--- config.mk ---
export PLATFORM = ihp-sg13g2
export DESIGN_NAME = wb_arbiter2
export DESIGN_NICKNAME = d
export VERILOG_FILES = /design/src/rtl/wb_pkg.sv /design/src/rtl/wb_watchdog.sv /design/src/rtl/wb_arbiter2.sv
export SDC_FILE = /design/constraint.sdc
export NUM_CORES = 1
export LEC_CHECK = 0
export ABC_AREA = 1
export BUFFER_PORTS_ARGS = -buffer_cell sg13g2_buf_2
export CORE_MARGIN = 35
export CORE_UTILIZATION = 36
export DETAILED_ROUTE_END_ITERATION = 7
export PLACE_DENSITY = 0.88
export REMOVE_ABC_BUFFERS = 1
export SLEW_MARGIN = 10
export SYNTH_ARGS = -nofsm -noshare
export SYNTH_HDL_FRONTEND = slang
export SYNTH_SLANG_ARGS = --single-unit
--- constraint.sdc ---
create_clock -name clk_i -period 1.05 [get_ports clk_i]
set_input_delay 0.21 -clock clk_i [delete_from_list [all_inputs] [get_ports clk_i]]
set_output_delay 0.21 -clock clk_i [all_outputs]
set_load 0.05 [all_outputs]
--- src/rtl/wb_pkg.sv ---
// +--------------------------------------------------------------------------+
// | wb_pkg : shared widths, arbiter state encoding and request bundle for the |
// |          23-bit-address / 8-bit-data Wishbone classic bus                 |
// | Rev 1.0                                                                   |
// +--------------------------------------------------------------------------+
`default_nettype none

package wb_pkg;

  localparam int WB_ADDR_W = 23;
  localparam int WB_DATA_W = 8;

  typedef enum logic [1:0] {
    IDLE  = 2'd0,
    GNT0  = 2'd1,
    GNT1  = 2'd2,
    ABORT = 2'd3
  } arb_state_t;

  typedef struct packed {
    logic                 cyc;
    logic                 stb;
    logic                 we;
    logic [WB_ADDR_W-1:0] adr;
    logic [WB_DATA_W-1:0] dat;
  } wb_req_t;

  function automatic wb_req_t wb_req_mux(input logic sel1, input wb_req_t r0, input wb_req_t r1);
    return sel1 ? r1 : r0;
  endfunction

endpackage

`default_nettype wire

--- src/rtl/wb_watchdog.sv ---
// +--------------------------------------------------------------------------+
// | wb_watchdog : saturating stall counter with a one-cycle expire pulse;     |
// |               TIMEOUT_CYC = 0 disables expiry                             |
// | Rev 1.0                                                                   |
// +--------------------------------------------------------------------------+
`default_nettype none

module wb_watchdog #(
  parameter int TIMEOUT_CYC = 255
) (
  input  logic clk,
  input  logic rst,
  input  logic i_count,
  input  logic i_clear,
  output logic o_expire
);

  localparam int              WD_W   = (TIMEOUT_CYC < 1) ? 1 : $clog2(TIMEOUT_CYC + 1);
  localparam logic            c_EN   = (TIMEOUT_CYC > 0);
  localparam logic [WD_W-1:0] c_LAST = WD_W'((TIMEOUT_CYC < 1) ? 0 : TIMEOUT_CYC - 1);
  localparam logic [WD_W-1:0] c_MAX  = {WD_W{1'b1}};

  logic [WD_W-1:0] r_wdog;

  always_ff @(posedge clk) begin
    if (rst || i_clear) begin
      r_wdog <= '0;
    end else if (i_count && (r_wdog != c_MAX)) begin
      r_wdog <= r_wdog + WD_W'(1);
    end
  end

  // Fires on the stalled cycle that would bring the count to TIMEOUT_CYC.
  assign o_expire = c_EN && i_count && (r_wdog == c_LAST);

endmodule

`default_nettype wire

--- src/rtl/wb_arbiter2.sv ---
// +--------------------------------------------------------------------------+
// | wb_arbiter2 : two-master / one-slave Wishbone classic round-robin arbiter |
// |               with a watchdog that aborts hung slave cycles with err      |
// | Rev 1.0                                                                   |
// +--------------------------------------------------------------------------+
`default_nettype none

module wb_arbiter2
  import wb_pkg::*;
#(
  parameter int ADDR_W      = WB_ADDR_W,
  parameter int DATA_W      = WB_DATA_W,
  parameter int TIMEOUT_CYC = 255
) (
  input  logic              clk_i,
  input  logic              rst_i,
  input  logic              m0_cyc_i,
  input  logic              m0_stb_i,
  input  logic              m0_we_i,
  input  logic [ADDR_W-1:0] m0_adr_i,
  input  logic [DATA_W-1:0] m0_dat_i,
  output logic [DATA_W-1:0] m0_dat_o,
  output logic              m0_ack_o,
  output logic              m0_err_o,
  output logic              m0_rty_o,
  input  logic              m1_cyc_i,
  input  logic              m1_stb_i,
  input  logic              m1_we_i,
  input  logic [ADDR_W-1:0] m1_adr_i,
  input  logic [DATA_W-1:0] m1_dat_i,
  output logic [DATA_W-1:0] m1_dat_o,
  output logic              m1_ack_o,
  output logic              m1_err_o,
  output logic              m1_rty_o,
  output logic              s_cyc_o,
  output logic              s_stb_o,
  output logic              s_we_o,
  output logic [ADDR_W-1:0] s_adr_o,
  output logic [DATA_W-1:0] s_dat_o,
  input  logic [DATA_W-1:0] s_dat_i,
  input  logic              s_ack_i,
  input  logic              s_err_i,
  input  logic              s_rty_i,
  output logic [1:0]        gnt_o
);

  arb_state_t r_state;
  logic       r_rr_last;
  logic       r_abort_m;

  wb_req_t w_req0;
  wb_req_t w_req1;
  wb_req_t w_sel;
  logic    w_g0;
  logic    w_g1;
  logic    w_granted;
  logic    w_term;
  logic    w_live_stb;
  logic    w_release;
  logic    w_expire;

  assign w_req0 = '{cyc: m0_cyc_i, stb: m0_stb_i, we: m0_we_i, adr: m0_adr_i, dat: m0_dat_i};
  assign w_req1 = '{cyc: m1_cyc_i, stb: m1_stb_i, we: m1_we_i, adr: m1_adr_i, dat: m1_dat_i};

  assign w_g0      = (r_state == GNT0);
  assign w_g1      = (r_state == GNT1);
  assign w_granted = w_g0 | w_g1;
  assign w_sel     = wb_req_mux(w_g1, w_req0, w_req1);
  assign w_term    = s_ack_i | s_err_i | s_rty_i;
  assign w_live_stb = w_granted & w_sel.cyc & w_sel.stb;
  assign w_release = w_granted & ~w_sel.cyc;

  wb_watchdog #(
    .TIMEOUT_CYC (TIMEOUT_CYC)
  ) u_wdog (
    .clk      (clk_i),
    .rst      (rst_i),
    .i_count  (w_live_stb & ~w_term),
    .i_clear  (w_term | ~w_granted | w_release),
    .o_expire (w_expire)
  );

  // On expiry the slave is cut off in the same cycle the err pulse goes out.
  assign s_cyc_o = w_granted & w_sel.cyc & ~w_expire;
  assign s_stb_o = w_live_stb & ~w_expire;
  assign s_we_o  = w_granted & w_sel.we;
  assign s_adr_o = w_sel.adr;
  assign s_dat_o = w_sel.dat;

  assign m0_ack_o = w_g0 & s_ack_i;
  assign m0_rty_o = w_g0 & s_rty_i;
  assign m0_err_o = w_g0 & (s_err_i | w_expire);
  assign m0_dat_o = w_g0 ? s_dat_i : '0;

  assign m1_ack_o = w_g1 & s_ack_i;
  assign m1_rty_o = w_g1 & s_rty_i;
  assign m1_err_o = w_g1 & (s_err_i | w_expire);
  assign m1_dat_o = w_g1 ? s_dat_i : '0;

  assign gnt_o = {w_g1, w_g0};

  always_ff @(posedge clk_i) begin
    if (rst_i) begin
      r_state   <= IDLE;
      r_rr_last <= 1'b1;
      r_abort_m <= 1'b0;
    end else begin
      case (r_state)
        IDLE: begin
          if (m0_cyc_i && m1_cyc_i) begin
            r_state <= r_rr_last ? GNT0 : GNT1;
          end else if (m0_cyc_i) begin
            r_state <= GNT0;
          end else if (m1_cyc_i) begin
            r_state <= GNT1;
          end
        end
        GNT0, GNT1: begin
          if (w_release) begin
            r_state   <= IDLE;
            r_rr_last <= w_g1;
          end else if (w_expire) begin
            r_state   <= ABORT;
            r_abort_m <= w_g1;
          end
        end
        ABORT: begin
          if (!(r_abort_m ? m1_cyc_i : m0_cyc_i)) begin
            r_state   <= IDLE;
            r_rr_last <= r_abort_m;
          end
        end
        default: r_state <= IDLE;
      endcase
    end
  end

endmodule

`default_nettype wire

# Yosys cells after proc, flatten, opt, wreduce, memory -nomap -nowiden
# Index checks and enable logic that the tools add are counted.
dict set report totals {
  reg_bits 12
  latchBits 0
  mem_bits_rw 0
  mem_bits_ro 0
  output_inout_bits 58
  word_cells 63
  n_memories 0
}
dict set report classes {
  add_sub_neg 1
  multipliers 0
  div 0
  magnitude_cmp 0
  eq_ne 9
  shifts 0
  n_mux 15
  bitwise 24
  n_reduce_logical 10
}
# operator n
set op_table {}
lappend op_table {{2-to-1 mux 34 bit} 1}
lappend op_table {{2-to-1 mux 8 bit} 2}
lappend op_table {{2-to-1 mux 2 bit} 7}
lappend op_table {{bitwise AND 1 bit} 13}
lappend op_table {{AND reduction 3 bit} 3}
lappend op_table {{adder 8 x 1 -> 8 bit, second input constant} 1}
lappend op_table {{equality test 8 bit, second input constant} 1}
lappend op_table {{inequality test 8 bit, second input constant} 1}
lappend op_table {{bitwise OR 1 bit} 6}
lappend op_table {{case mux 2 bit (3 select lines)} 1}
lappend op_table {{NOT 1 bit} 5}
lappend op_table {{equality test 2 bit, second input constant} 2}
lappend op_table {{inequality test 2 bit, second input constant} 2}
lappend op_table {{inequality test 4 bit, second input constant} 1}
lappend op_table {{logical AND 1 bit} 3}
lappend op_table {{2-to-1 mux 1 bit} 3}
lappend op_table {{inequality test 3 bit, second input constant} 1}
lappend op_table {{equality test 2 x 1 -> 1 bit, second input constant} 1}
lappend op_table {{zero test 2 bit} 1}
lappend op_table {{case mux 1 bit (2 select lines)} 1}
lappend op_table {{nonzero test 2 bit} 1}
lappend op_table {{OR reduction 2 bit} 1}
lappend op_table {{logical OR 1 bit} 1}

# Logic depth before layout (Yosys ltp)
# Gate-level depths: netlist of the first run.
dict set report logic_depth {
  word_depth 9
  mapped_depth 10
  ltp_nobuf 10
}

# Hierarchy
# Synthesis of the first run repeated with hierarchy kept, for this count alone.
dict set report unflattened {
  hier_cells 194
  area_unflattened_um2 2404.1
}
# mod n_inst cells_per_inst area_each_um2 seq_area_each_um2
set by_module_without_submodules {}
lappend by_module_without_submodules {wb_arbiter2 1 132 1564.0 196.0}
lappend by_module_without_submodules {wb_watchdog 1 62 840.1 391.9}

# Worst setup path before layout of the first run
# No wires, ideal clock.
dict set report synth_timing {
  path_type {register -> output}
  startpoint {reg r_state[1]}
  endpoint {out s_we_o}
  t_arrival_ps 1022
  slack_ps -182
  stages_incl_launch_ff 5
  cell_sequence {dfrbpq_1 nand2_2 buf_8 buf_1 o21ai_1}
}
dict set report synth_between {
  elab_chain_len 3
  elab_cells_between_ends 5
  classes_between {2 x eq/ne; 1 x mux; 2 x bitwise}
}
# element line
set synth_lines {}
lappend synth_lines {{start: declaration} wb_arbiter2.sv:47} ;# arb_state_t r_state;
lappend synth_lines {{start signal: assignment} wb_arbiter2.sv:111} ;# r_state <= r_rr_last ? GNT0 : GNT1;
lappend synth_lines {{equality test 2 x 1 -> 1 bit / equality test 2 bit (equally long branches)} {wb_arbiter2.sv:65, wb_arbiter2.sv:66}}
lappend synth_lines {{bitwise OR 1 bit / 2-to-1 mux 34 bit (equally long branches)} {wb_arbiter2.sv:67, wb_pkg.sv:29}}
lappend synth_lines {{bitwise AND 1 bit (*)} wb_arbiter2.sv:86} ;# assign s_we_o = w_granted & w_sel.we;
lappend synth_lines {{end: declaration} wb_arbiter2.sv:37} ;# output logic s_we_o,
# Mark *: on every way between the ends. The rest lies on a longest branch, timed or not.

# Worst setup path after layout of the first run
dict set report layout_timing {
  startpoint {reg r_state[0]}
  endpoint {out s_stb_o}
}
dict set report layout_between {
  elab_chain_len 8
  elab_cells_between_ends 10
  classes_between {2 x eq/ne; 1 x mux; 6 x bitwise; 1 x reduce/logical}
}
# element line
set layout_lines {}
lappend layout_lines {{equality test 2 x 1 -> 1 bit / equality test 2 bit (equally long branches)} {wb_arbiter2.sv:65, wb_arbiter2.sv:66}}
lappend layout_lines {{bitwise OR 1 bit / 2-to-1 mux 34 bit (equally long branches)} {wb_arbiter2.sv:67, wb_pkg.sv:29}}
lappend layout_lines {{bitwise AND 1 bit} wb_arbiter2.sv:70} ;# assign w_live_stb = w_granted & w_sel.cyc & w_sel.stb;
lappend layout_lines {{bitwise AND 1 bit (*)} wb_arbiter2.sv:70}
lappend layout_lines {{bitwise AND 1 bit} wb_arbiter2.sv:78} ;# .i_count (w_live_stb & ~w_term),
lappend layout_lines {{logical AND 1 bit} wb_watchdog.sv:34} ;# assign o_expire = c_EN && i_count && (r_wdog == c_LAST);
lappend layout_lines {{NOT 1 bit} wb_arbiter2.sv:85} ;# assign s_stb_o = w_live_stb & ~w_expire;
lappend layout_lines {{bitwise AND 1 bit (*)} wb_arbiter2.sv:85}
lappend layout_lines {{end: declaration} wb_arbiter2.sv:36} ;# output logic s_stb_o,
# Marked as above.

==> flow_metrics.py, run 1 <==
metrics = {
    "synth": {
        "synth_area_leaders": "dfrbpq_1, mux2_1, nor2_1, inv_1, nand2_1",
        "synth_cell_types": 25,
        "synthesis.area_um2": 2360,
        "yosysTopAreaCell": "dfrbpq_1",
        "synth_top_area_share_pct": 24.9,
        "avgSynthCellArea_um2": 12.5,
        "yosys_warnings": 1,
        "yosysSeqAreaShare_pct": 24.9,
        "synth_cells": 188,
        "ys_ff_latch": 12,
        "synthFlopType": "dfrbpq_1",
    },
    "floorplanning": {
        "row_count": 20,
        "coreArea_um2": 6100,
        "die-area_um2": 22800,
        "die_w_um": 151,
        "num_io_pins": 139,
        "tap_cells": 0,
        "die_h_um": 151,
        "start_util_pct": 38.7,
    },
    "clock_network": {
        "insertion_delay_ns": 0.17,
        "numCtsBuffers": 3,
        "clkTransAtPathRegs_ns": 0.05,
        "hold_buffers": 0,
        "clockRootBuffer": "buf_4",
        "cts_sinks": 12,
        "htreeDepth": 1,
        "cts_buffer_depth": 2,
        "cts_tree": "built",
    },
    "worst_hold_path": {
        "min_to": "r_rr_last",
        "holdPathStages": 3,
        "hp-class": "input pin to register",
        "hp-start": "rst_i",
    },
    "routing": {
        "wl_per_cell_um": 45.4,
        "route.metal4.wl_um": 2260,
        "postRouteAntennaNets": 0,
        "drc": 0,
        "wl_metal2_um": 7920,
        "initialDrtViolationCount": 234,
        "num_vias": 2338,
        "wl_metal3_um": 6880,
        "avgViaCountPerCell": 6.22,
        "drt_wl_total_um": 17100,
        "dr.pass1.iters": 4,
    },
    "setup_path": {
        "critical_path_arrival_ns": 1.18,
        "timing.rr.end": "r_state[0]",
        "worstPathRequired_ns": 0.84,
        "crit_family": "simple AND/OR/NAND/NOR gates",
        "slowest_delay_ns": 0.21,
        "ff2ff_path_depth": 9,
        "crit_type": "register to primary output",
        "critical_path.cell_chain": "inv_4 > nand3_1 > buf_1 > a21oi_2 > nand3_1 > nand2_2 > nor2_2 > buf_8",
        "reg2reg_from": "r_state[0]",
        "startpoint_type": "register",
        "critPathSlowestCell": "dfrbpq_2",
        "r2r_slack_ns": -0.19,
        "path_common_cell": "nand3_1",
        "crit_buf_inv": 3,
        "cp_max_fo": 4,
        "endpoint_kind": "primary output",
    },
    "timing": {
        "clock_skew_ns": 0.00618,
        "drv_slew": 0,
        "fmax_ghz": 0.721,
        "setup_viol": 70,
        "period_needed_ns": 1.39,
        "drv_fanout": 0,
        "fin_crit_sh_pct": 132,
        "fin_hold_ws_ns": 0.287,
        "final_hold_viol_count": 0,
        "fin_ws_ns": -0.338,
        "tightestPinTransition_ns": 0.267,
        "final.setup.tns_ns": -11.62,
        "max-slew-margin-rel_pct": 89.4,
        "rsz0062_at_grt": "true",
    },
    "placed_design": {
        "finalWeightedCongestion": 0.700,
        "placed_area_um2": 3950,
        "hpwl_um": 11100,
        "dp_slack_ns": -0.118,
        "dp_cells": 366,
        "io_buffers": 138,
    },
    "pwr": {
        "leakagePower_nw": 137,
        "total_power_mw": 5.68,
        "combPwrFrac_pct": 83.5,
        "power_frac_seq_pct": 12.9,
        "irDropWorstVdd_uv": 16900,
        "p_sw_mw": 2.59,
        "internal-power_mw": 3.09,
        "power.density_nw_per_um2": 1090,
        "swShare_pct": 45.6,
        "power.share.clock_pct": 3.5,
    },
    "global_route": {
        "antenna_found_initial": 0,
        "grt_usage_pct": 9.27,
        "grt_pass1_vias": 2168,
        "grt_max_degree": 9,
        "grt_pass1_wl_um": 21500,
        "gr-total-overflow": 0,
    },
    "finish": {
        "layout.nets": 459,
        "drive_gt1_share_pct": 58.0,
        "final_util_pct": 85.7,
        "stdcell_count": 376,
        "stdcell_area_um2": 5220,
        "area_growth_pct": 122,
        "n_antenna_cell": 0,
    },
    "job": {
        "maxCapViolations": 0,
    },
    "run_status": {
        "status": "finished with violations",
        "violations": "setup timing",
    },
}
-- worst register-to-register path, delay by kind of cell, from the launching register on --
family	cells	stage delay [ns]
flops	1	0.21
compound gates	2	0.19
simple gates	4	0.44
buf+inv	3	0.26
-- final cells by class --
| class | instances | area, um^2 |
|---|---|---|
| sequential | 12 | 591 |
| tie | 12 | 87.1 |
| fill | 170 | 875 |
| clock buffer | 3 | 43.5 |
| timing repair buffer | 182 | 2670 |
| multi-input combinational | 139 | 1660 |
| inverter | 28 | 178 |
-- logic make-up after synthesis --
group | after synthesis | share of synthesized area (%)
and+or+nand+nor | 88 | 31.7
buffers and inverters | 36 | 10.3
muxes | 31 | 23.9
AOI/OAI and AO/OA | 17 | 7.01
DFF | 12 | 24.9
xor gates and xnor gates | 3 | 1.85
other | 1 | 0.308
-- sequential cells by signal, summed over array words and instances (netlist names) --
signal / count
r_state: 2
r_rr_last: 1
u_wdog.r_wdog: 8
r_abort_m: 1
-- Yosys cell counts (all sizes together), types with 4 or more instances --
library cell	number
inv	28
mux2	31
nor2	38
dfrbpq	12
nor3	5
buf	8
a21oi	13
nand2	28
nor2b	5
nand3	7
o21ai	4
-- worst max-delay path by stage --
stage,depth (start not counted),to,from,slack [ns]
after floorplan,6,m0_err_o,r_state[1],-0.69
after global placement,8,s_stb_o,s_ack_i,-0.13
after detailed placement,8,s_stb_o,s_ack_i,-0.12
after CTS,7,m1_err_o,r_state[1],-0.17
after global routing,8,m1_err_o,r_state[1],-0.38
final,8,s_stb_o,r_state[0],-0.34
-- power by group through the flow --
| stage | Sequential [mW] | Clock, mW | Combinational [mW] |
|---|---|---|---|
| final | 0.735 | 0.201 | 4.75 |
| after global routing | 0.737 | 0.221 | 4.87 |
| after CTS | 0.725 | 0.204 | 4.40 |
| after detailed placement | 0.726 | 0 | 3.03 |
| after global placement | 0.725 | 0 | 2.98 |
| after floorplan | 0.723 | 0 | 1.93 |
-- layer usage --
| layer | vias up | global-route usage, % | share of wire [%] |
|---|---|---|---|
| Metal1 | 974 | - | - |
| Metal2 | 1134 | 23.7 | 46 |
| Metal3 | 228 | 12.8 | 40 |
| Metal4 | 2 | 1.99 | 13 |
| Metal5 | - | 0 | 0.029 |
-- cells in the final DEF, fill, tap and decap left out, types with 5 or more instances in the layout --
| cell type | synthesis | final |
|---|---|---|
| nand2_2 | 10 | 13 |
| a21oi_2 | 2 | 6 |
| nor2_2 | 1 | 25 |
| nand2_1 | 18 | 15 |
| buf_16 | 0 | 5 |
| nor2_1 | 37 | 13 |
| buf_4 | 0 | 5 |
| a21oi_1 | 11 | 7 |
| buf_8 | 1 | 60 |
| buf_2 | 0 | 88 |
| dfrbpq_1 | 12 | 10 |
| nand3_1 | 7 | 7 |
| tiehi | 1 | 12 |
| mux2_1 | 31 | 29 |
| buf_1 | 7 | 27 |
| inv_1 | 25 | 22 |
-- repair_timing --
action | CTS | global route
setup buffers | 6 | 5
setup endpoints to repair | 67 | 70
resized for setup | 159 | 17
pin swaps | 6 | 6
Power figures use the tool's default switching activity.
==> inputs of run 2 (changes only) <==
--- a/config.mk
+++ b/config.mk
@@ -5,10 +5,9 @@
 export SDC_FILE = /design/constraint.sdc
 export NUM_CORES = 1
 export LEC_CHECK = 0
-export ABC_AREA = 1
 export BUFFER_PORTS_ARGS = -buffer_cell sg13g2_buf_2
 export CORE_MARGIN = 35
-export CORE_UTILIZATION = 36
+export CORE_UTILIZATION = 35
 export DETAILED_ROUTE_END_ITERATION = 7
 export PLACE_DENSITY = 0.88
 export REMOVE_ABC_BUFFERS = 1
==> flow_metrics.py, run 2 <==
metrics = {
    "timing": {
        "final_hold_viol_count": 0,
        "fin_ws_ns": -0.463,
        "rsz0062_at_grt": "true",
        "setup_viol": 70,
        "max-slew-margin-rel_pct": 92.7,
        "drv_slew": 0,
        "fmax_ghz": 0.661,
        "fin_crit_sh_pct": 144,
        "clock_skew_ns": 0.00618,
        "tightestPinTransition_ns": 0.182,
        "period_needed_ns": 1.51,
        "drv_fanout": 0,
    },
    "setup_path": {
        "slowest_delay_ns": 0.24,
        "crit_path_start": "u_wdog.r_wdog[3]",
        "critPathSlowestCell": "nor4_2",
        "ff2ff_path_depth": 8,
        "reg2reg_from": "u_wdog.r_wdog[3]",
        "crit_buf_inv": 1,
        "crit_family": "simple AND/OR/NAND/NOR gates",
        "cp_max_fo": 2,
        "r2r_slack_ns": -0.37,
        "timing.rr.end": "r_state[1]",
        "worstPathRequired_ns": 0.84,
        "endpoint_kind": "primary output",
        "critical_path.cell_chain": "and4_2 > nand4_1 > nor4_2 > nor2_2 > nor2b_2 > buf_8",
        "critical_path_arrival_ns": 1.30,
        "startpoint_type": "register",
        "crit_type": "register to primary output",
    },
    "worst_hold_path": {
        "min_to": "r_abort_m",
        "holdPathStages": 2,
        "hp-class": "input pin to register",
        "hp-start": "rst_i",
    },
    "routing": {
        "route.metal4.wl_um": 2090,
        "drt_wl_total_um": 16900,
        "avgViaCountPerCell": 6.33,
        "dr.pass1.iters": 4,
        "wl_per_cell_um": 46.9,
        "wl_metal3_um": 5780,
        "initialDrtViolationCount": 250,
        "num_vias": 2285,
        "wl_metal2_um": 9050,
        "postRouteAntennaNets": 0,
        "drc": 0,
    },
    "synth": {
        "synthTopCellsByCount": "mux2_1, and2_1, dfrbpq_1, nor2_1",
        "synthSimpleGateAreaFrac_pct": 31.9,
        "avgSynthCellArea_um2": 14.2,
        "synth-xor-area-share_pct": 1.98,
        "synthesis.area_um2": 2200,
        "synth_top_area_share_pct": 26.7,
        "ys_ff_latch": 12,
        "synth_area_leaders": "dfrbpq_1, mux2_1, and2_1, nor2_1, nor2b_1",
        "yosys_warnings": 1,
        "synth_comb_area_leader": "simple AND/OR/NAND/NOR gates",
        "synth_compound_area_share_pct": 6.66,
        "yosysTopAreaCell": "dfrbpq_1",
        "synth.most_common_cell": "mux2_1",
        "yosysSeqAreaShare_pct": 26.7,
        "synth_cells": 155,
        "synth_cell_types": 29,
        "synthFlopType": "dfrbpq_1",
        "synth.area.mux_share_pct": 26.4,
    },
    "global_route": {
        "antenna_found_initial": 0,
        "grt_pass1_wl_um": 19000,
        "grt_pass1_vias": 1910,
        "gr-total-overflow": 0,
        "grt_max_degree": 9,
        "grt_usage_pct": 8.32,
    },
    "pwr": {
        "internal-power_mw": 1.59,
        "leakagePower_nw": 123,
        "irDropWorstVdd_uv": 3390,
        "power.share.clock_pct": 9.2,
        "p_sw_uw": 899,
        "power_frac_seq_pct": 25.7,
        "swShare_pct": 36.1,
        "combPwrFrac_pct": 65.1,
        "power.density_nw_per_um2": 452,
    },
    "finish": {
        "final_common_cell": "buf_2",
        "multi_input_area_um2": 1620,
        "drive_gt1_share_pct": 59.0,
        "largest_reg_flops": 8,
        "layout.nets": 444,
        "area_growth_pct": 150,
        "final_util_pct": 92.2,
        "top_register": "u_wdog.r_wdog",
        "top_regs": "u_wdog.r_wdog (8), r_state (2)",
        "fillers": 127,
        "n_antenna_cell": 0,
        "seq_area_um2": 597,
        "mostFrequentLayoutCells": "buf_2, buf_8, buf_1",
    },
    "floorplanning": {
        "start_util_pct": 36.8,
        "die-area_um2": 22300,
        "coreArea_um2": 5990,
        "row_count": 20,
        "tap_cells": 0,
        "num_io_pins": 139,
        "die_w_um": 149,
        "die_h_um": 149,
    },
    "clock_network": {
        "clockRootBuffer": "buf_4",
        "insertion_delay_ns": 0.18,
        "cts_buffer_depth": 2,
        "cts_tree": "built",
        "hold_buffers": 0,
        "cts_sinks": 12,
        "numCtsBuffers": 3,
        "clkTransAtPathRegs_ns": 0.06,
        "htreeDepth": 1,
    },
    "placed_design": {
        "dp_slack_ns": -0.251,
        "finalWeightedCongestion": 0.645,
        "hpwl_um": 10000,
        "io_buffers": 138,
    },
    "job": {
        "maxCapViolations": 0,
    },
    "run_status": {
        "violations": "setup timing",
        "status": "finished with violations",
    },
}
## run 2: kinds of logic after synthesis
family                 after synthesis
AO/OA/AOI/OAI                       15
XOR/XNOR                             3
buffers and inverters               17
flip-flops                          12
multiplexers                        32
other                                1
AND/OR/NAND/NOR                     75
## run 2: timing repair
item                                    in CTS  in global routing
pin swaps                                   15                 21
endpoints found under the setup margin      68                 70
setup buffers                               16                 16
resized for setup                          139                 71
## run 2: worst max-delay path by stage
stage                  endpoint  slack (ns)  cells past startpoint
5_1_grt                m0_err_o       -0.49                      6
3_3_place_gp   u_wdog.r_wdog[6]       -0.15                      7
6_report               m0_err_o       -0.46                      6
3_5_place_dp   u_wdog.r_wdog[5]       -0.25                      8
4_1_cts                m0_err_o       -0.30                      6
2_1_floorplan            s_we_o       -1.15                      4
## run 2: stage by stage
stage	setup TNS, ns	hold slack [ns]	total power, mW	std cells	cell area, um^2
floorplan	-39.28	0.263	1.23	156	2190
global placement	-4.55	0.309	1.60	337	3850
detailed placement	-5.13	0.317	1.62	337	3850
CTS	-10.43	0.171	2.20	356	5020
global route	-21.03	0.179	2.55	361	5520
finish	-17.71	0.188	2.49	361	5520
## run 2: power by group through the flow
stage / Combinational, mW / Sequential [mW] / Clock (mW)
floorplan: 0.585 / 0.645 / 0
finish: 1.62 / 0.640 / 0.230
CTS: 1.36 / 0.638 / 0.207
global route: 1.67 / 0.641 / 0.246
detailed placement: 0.973 / 0.644 / 0
global placement: 0.958 / 0.644 / 0
## run 2: final cells by class
| class | instances | area share [%] |
|---|---|---|
| repair buffers | 202 | 56.6 |
| multi-input cells | 125 | 29.3 |
| flip-flops and latches | 12 | 10.8 |
| tie cells | 12 | 1.58 |
| inverters | 7 | 0.953 |
| clock buffers | 3 | 0.789 |
## run 2: layer usage
layer	global-route usage [%]	part of all wire (%)	vias to the layer above
Metal1	-	-	946
Metal2	24.1	53	1128
Metal3	9.88	34	207
Metal5	0	0.047	-
Metal4	0.971	12	4
==> inputs of run 3 (changes only) <==
--- a/config.mk
+++ b/config.mk
@@ -6,7 +6,7 @@
 export NUM_CORES = 1
 export LEC_CHECK = 0
 export BUFFER_PORTS_ARGS = -buffer_cell sg13g2_buf_2
-export CORE_MARGIN = 35
+export CORE_MARGIN = 17
 export CORE_UTILIZATION = 35
 export DETAILED_ROUTE_END_ITERATION = 7
 export PLACE_DENSITY = 0.88
==> constraint.sdc (replaced) <==
create_clock -name clk_i -period 1.05 [get_ports clk_i]
set_input_delay 0.1575 -clock clk_i [delete_from_list [all_inputs] [get_ports clk_i]]
set_output_delay 0.1575 -clock clk_i [all_outputs]
set_load 0.05 [all_outputs]
==> flow_metrics.py, run 3 (same netlist as run 2, synthesis figures left out) <==
metrics = {
    "run_status": {
        "status": "finished with violations",
        "violations": "setup timing",
    },
    "clock_network": {
        "numCtsBuffers": 3,
        "cts_buffer_depth": 2,
        "htreeDepth": 1,
        "cts_sinks": 12,
        "cts_tree": "built",
        "clkTransAtPathRegs_ns": 0.05,
        "insertion_delay_ns": 0.18,
        "hold_buffers": 0,
        "clockRootBuffer": "buf_4",
    },
    "finish": {
        "final_util_pct": 94.9,
        "n_antenna_cell": 0,
        "drive_gt1_share_pct": 58.6,
        "largest_reg_flops": 8,
        "final_common_cell": "buf_2",
        "area_growth_pct": 156,
        "top_regs": "u_wdog.r_wdog (8), r_state (2)",
        "layout.nets": 443,
        "mostFrequentLayoutCells": "buf_2, buf_8, buf_1",
        "top_register": "u_wdog.r_wdog",
        "stdcell_count": 360,
    },
    "pwr": {
        "leakagePower_nw": 120,
        "power.density_nw_per_um2": 443,
        "combPwrFrac_pct": 65.4,
        "irDropWorstVdd_uv": 2870,
        "p_sw_uw": 896,
        "swShare_pct": 35.8,
        "power.share.clock_pct": 9.2,
        "power_frac_seq_pct": 25.5,
        "internal-power_mw": 1.61,
    },
    "worst_hold_path": {
        "hp-class": "input pin to register",
        "min_to": "r_abort_m",
        "hp-start": "rst_i",
        "holdPathStages": 2,
    },
    "setup_path": {
        "endpoint_kind": "register",
        "r2r_slack_ns": -0.49,
        "ff2ff_path_depth": 8,
        "path_common_cell": "buf_8",
        "crit_type": "register to register",
        "startpoint_type": "register",
        "critical_path_arrival_ns": 1.56,
        "reg2reg_from": "u_wdog.r_wdog[5]",
        "slowest_delay_ns": 0.21,
        "crit_path_start": "u_wdog.r_wdog[5]",
        "critical_path.cell_chain": "and4_2 > nand4_1 > nor4_2 > buf_2 > buf_8 > buf_8 > o21ai_1 > a221oi_1",
        "worstPathRequired_ns": 1.07,
        "cp_max_fo": 3,
        "timing.rr.end": "r_state[0]",
        "critPathSlowestCell": "and4_2",
    },
    "floorplanning": {
        "die-area_um2": 12900,
        "start_util_pct": 37.0,
        "coreArea_um2": 5950,
        "row_count": 20,
        "die_w_um": 113,
        "num_io_pins": 139,
        "die_h_um": 113,
        "tap_cells": 0,
    },
    "routing": {
        "num_vias": 2372,
        "avgViaCountPerCell": 6.59,
        "postRouteAntennaNets": 0,
        "dr.pass1.iters": 4,
        "drc": 0,
        "wl_per_cell_um": 43.4,
        "drt_wl_total_um": 15600,
        "initialDrtViolationCount": 236,
    },
    "placed_design": {
        "dp_cells": 335,
        "io_buffers": 138,
        "hpwl_um": 7470,
        "dp_slack_ns": -0.134,
        "finalWeightedCongestion": 0.515,
    },
    "global_route": {
        "grt_pass1_wl_um": 18300,
        "antenna_found_initial": 0,
        "grt_usage_pct": 13.8,
        "gr-total-overflow": 0,
        "grt_pass1_vias": 2050,
        "grt_max_degree": 9,
    },
    "timing": {
        "tightestPinTransition_ns": 0.227,
        "max-slew-margin-rel_pct": 90.9,
        "final_hold_viol_count": 0,
        "rsz0062_at_grt": "true",
        "clock_skew_ns": 0.000898,
        "drv_slew": 0,
        "fin_hold_ws_ns": 0.135,
        "fin_ws_ns": -0.486,
        "fin_crit_sh_pct": 146,
        "fmax_ghz": 0.651,
        "period_needed_ns": 1.54,
        "setup_viol": 69,
        "drv_fanout": 0,
    },
    "job": {
        "maxCapViolations": 0,
    },
}
==> run 3: changes by cell type in the layout (fill, tap and decap cells not counted), moves of 2 or more <==
cell and delta:
buf_1 -2, buf_16 +4, buf_8 -3, dfrbpq_1 +3, dfrbpq_2 -3, mux2_1 +3, mux2_2 -3, nand2_1 -2
nand2_2 +2
==> run 3: final cells by class <==
type	count	area [um^2]
Clock buffer	3	43.5
Fill cell	100	305
Inverter	7	72.6
Multi-Input combinational cell	125	1630
Sequential cell	12	591
Tie cell	12	87.1
Timing Repair Buffer	201	3230
==> run 3: metrics by stage <==
step / cell area (um^2) / power, mW / setup TNS, ns
floorplan: 2190 / 1.23 / -36.28
global placement: 3840 / 1.58 / -0.811
detailed placement: 3840 / 1.59 / -1.36
CTS: 5180 / 2.25 / -5.96
global route: 5650 / 2.55 / -15.34
finish: 5650 / 2.50 / -11.90
==> run 3: power groups by stage <==
stage	registers (mW)	logic (mW)	clock network (mW)
6_report	0.637	1.63	0.229
5_1_grt	0.638	1.67	0.241
4_1_cts	0.637	1.41	0.209
3_5_place_dp	0.641	0.950	0
3_3_place_gp	0.641	0.938	0
2_1_floorplan	0.645	0.585	0
==> run 3: worst max-delay path: cells and delay by family (launching register included) <==
kind	cells	cell delay [ns]
flip-flops	1	0.20
buffers and inverters	3	0.35
AND/OR/NAND/NOR	3	0.58
AO/OA/AOI/OAI	2	0.25
==> run 3: worst max path at each step <==
stage | slack [ns] | depth (start not counted) | to
6_report | -0.49 | 8 | r_state[0]
5_1_grt | -0.54 | 8 | r_state[0]
4_1_cts | -0.25 | 6 | m0_err_o
3_5_place_dp | -0.13 | 6 | s_stb_o
3_3_place_gp | -0.1 | 7 | u_wdog.r_wdog[6]
2_1_floorplan | -1.09 | 4 | s_we_o
==> run 3: layer usage <==
metal	wire, um	GRT usage (%)	vias up
Metal3	6350	18.6	242
Metal5	0	0	-
Metal2	6840	35.6	1183
Metal4	2430	3.73	0
Metal1	-	-	947
==> run 3: repair_timing <==
item	CTS	global route
setup buffers	9	19
resized for setup	158	50
pin swaps	22	15
setup endpoints to repair	67	69
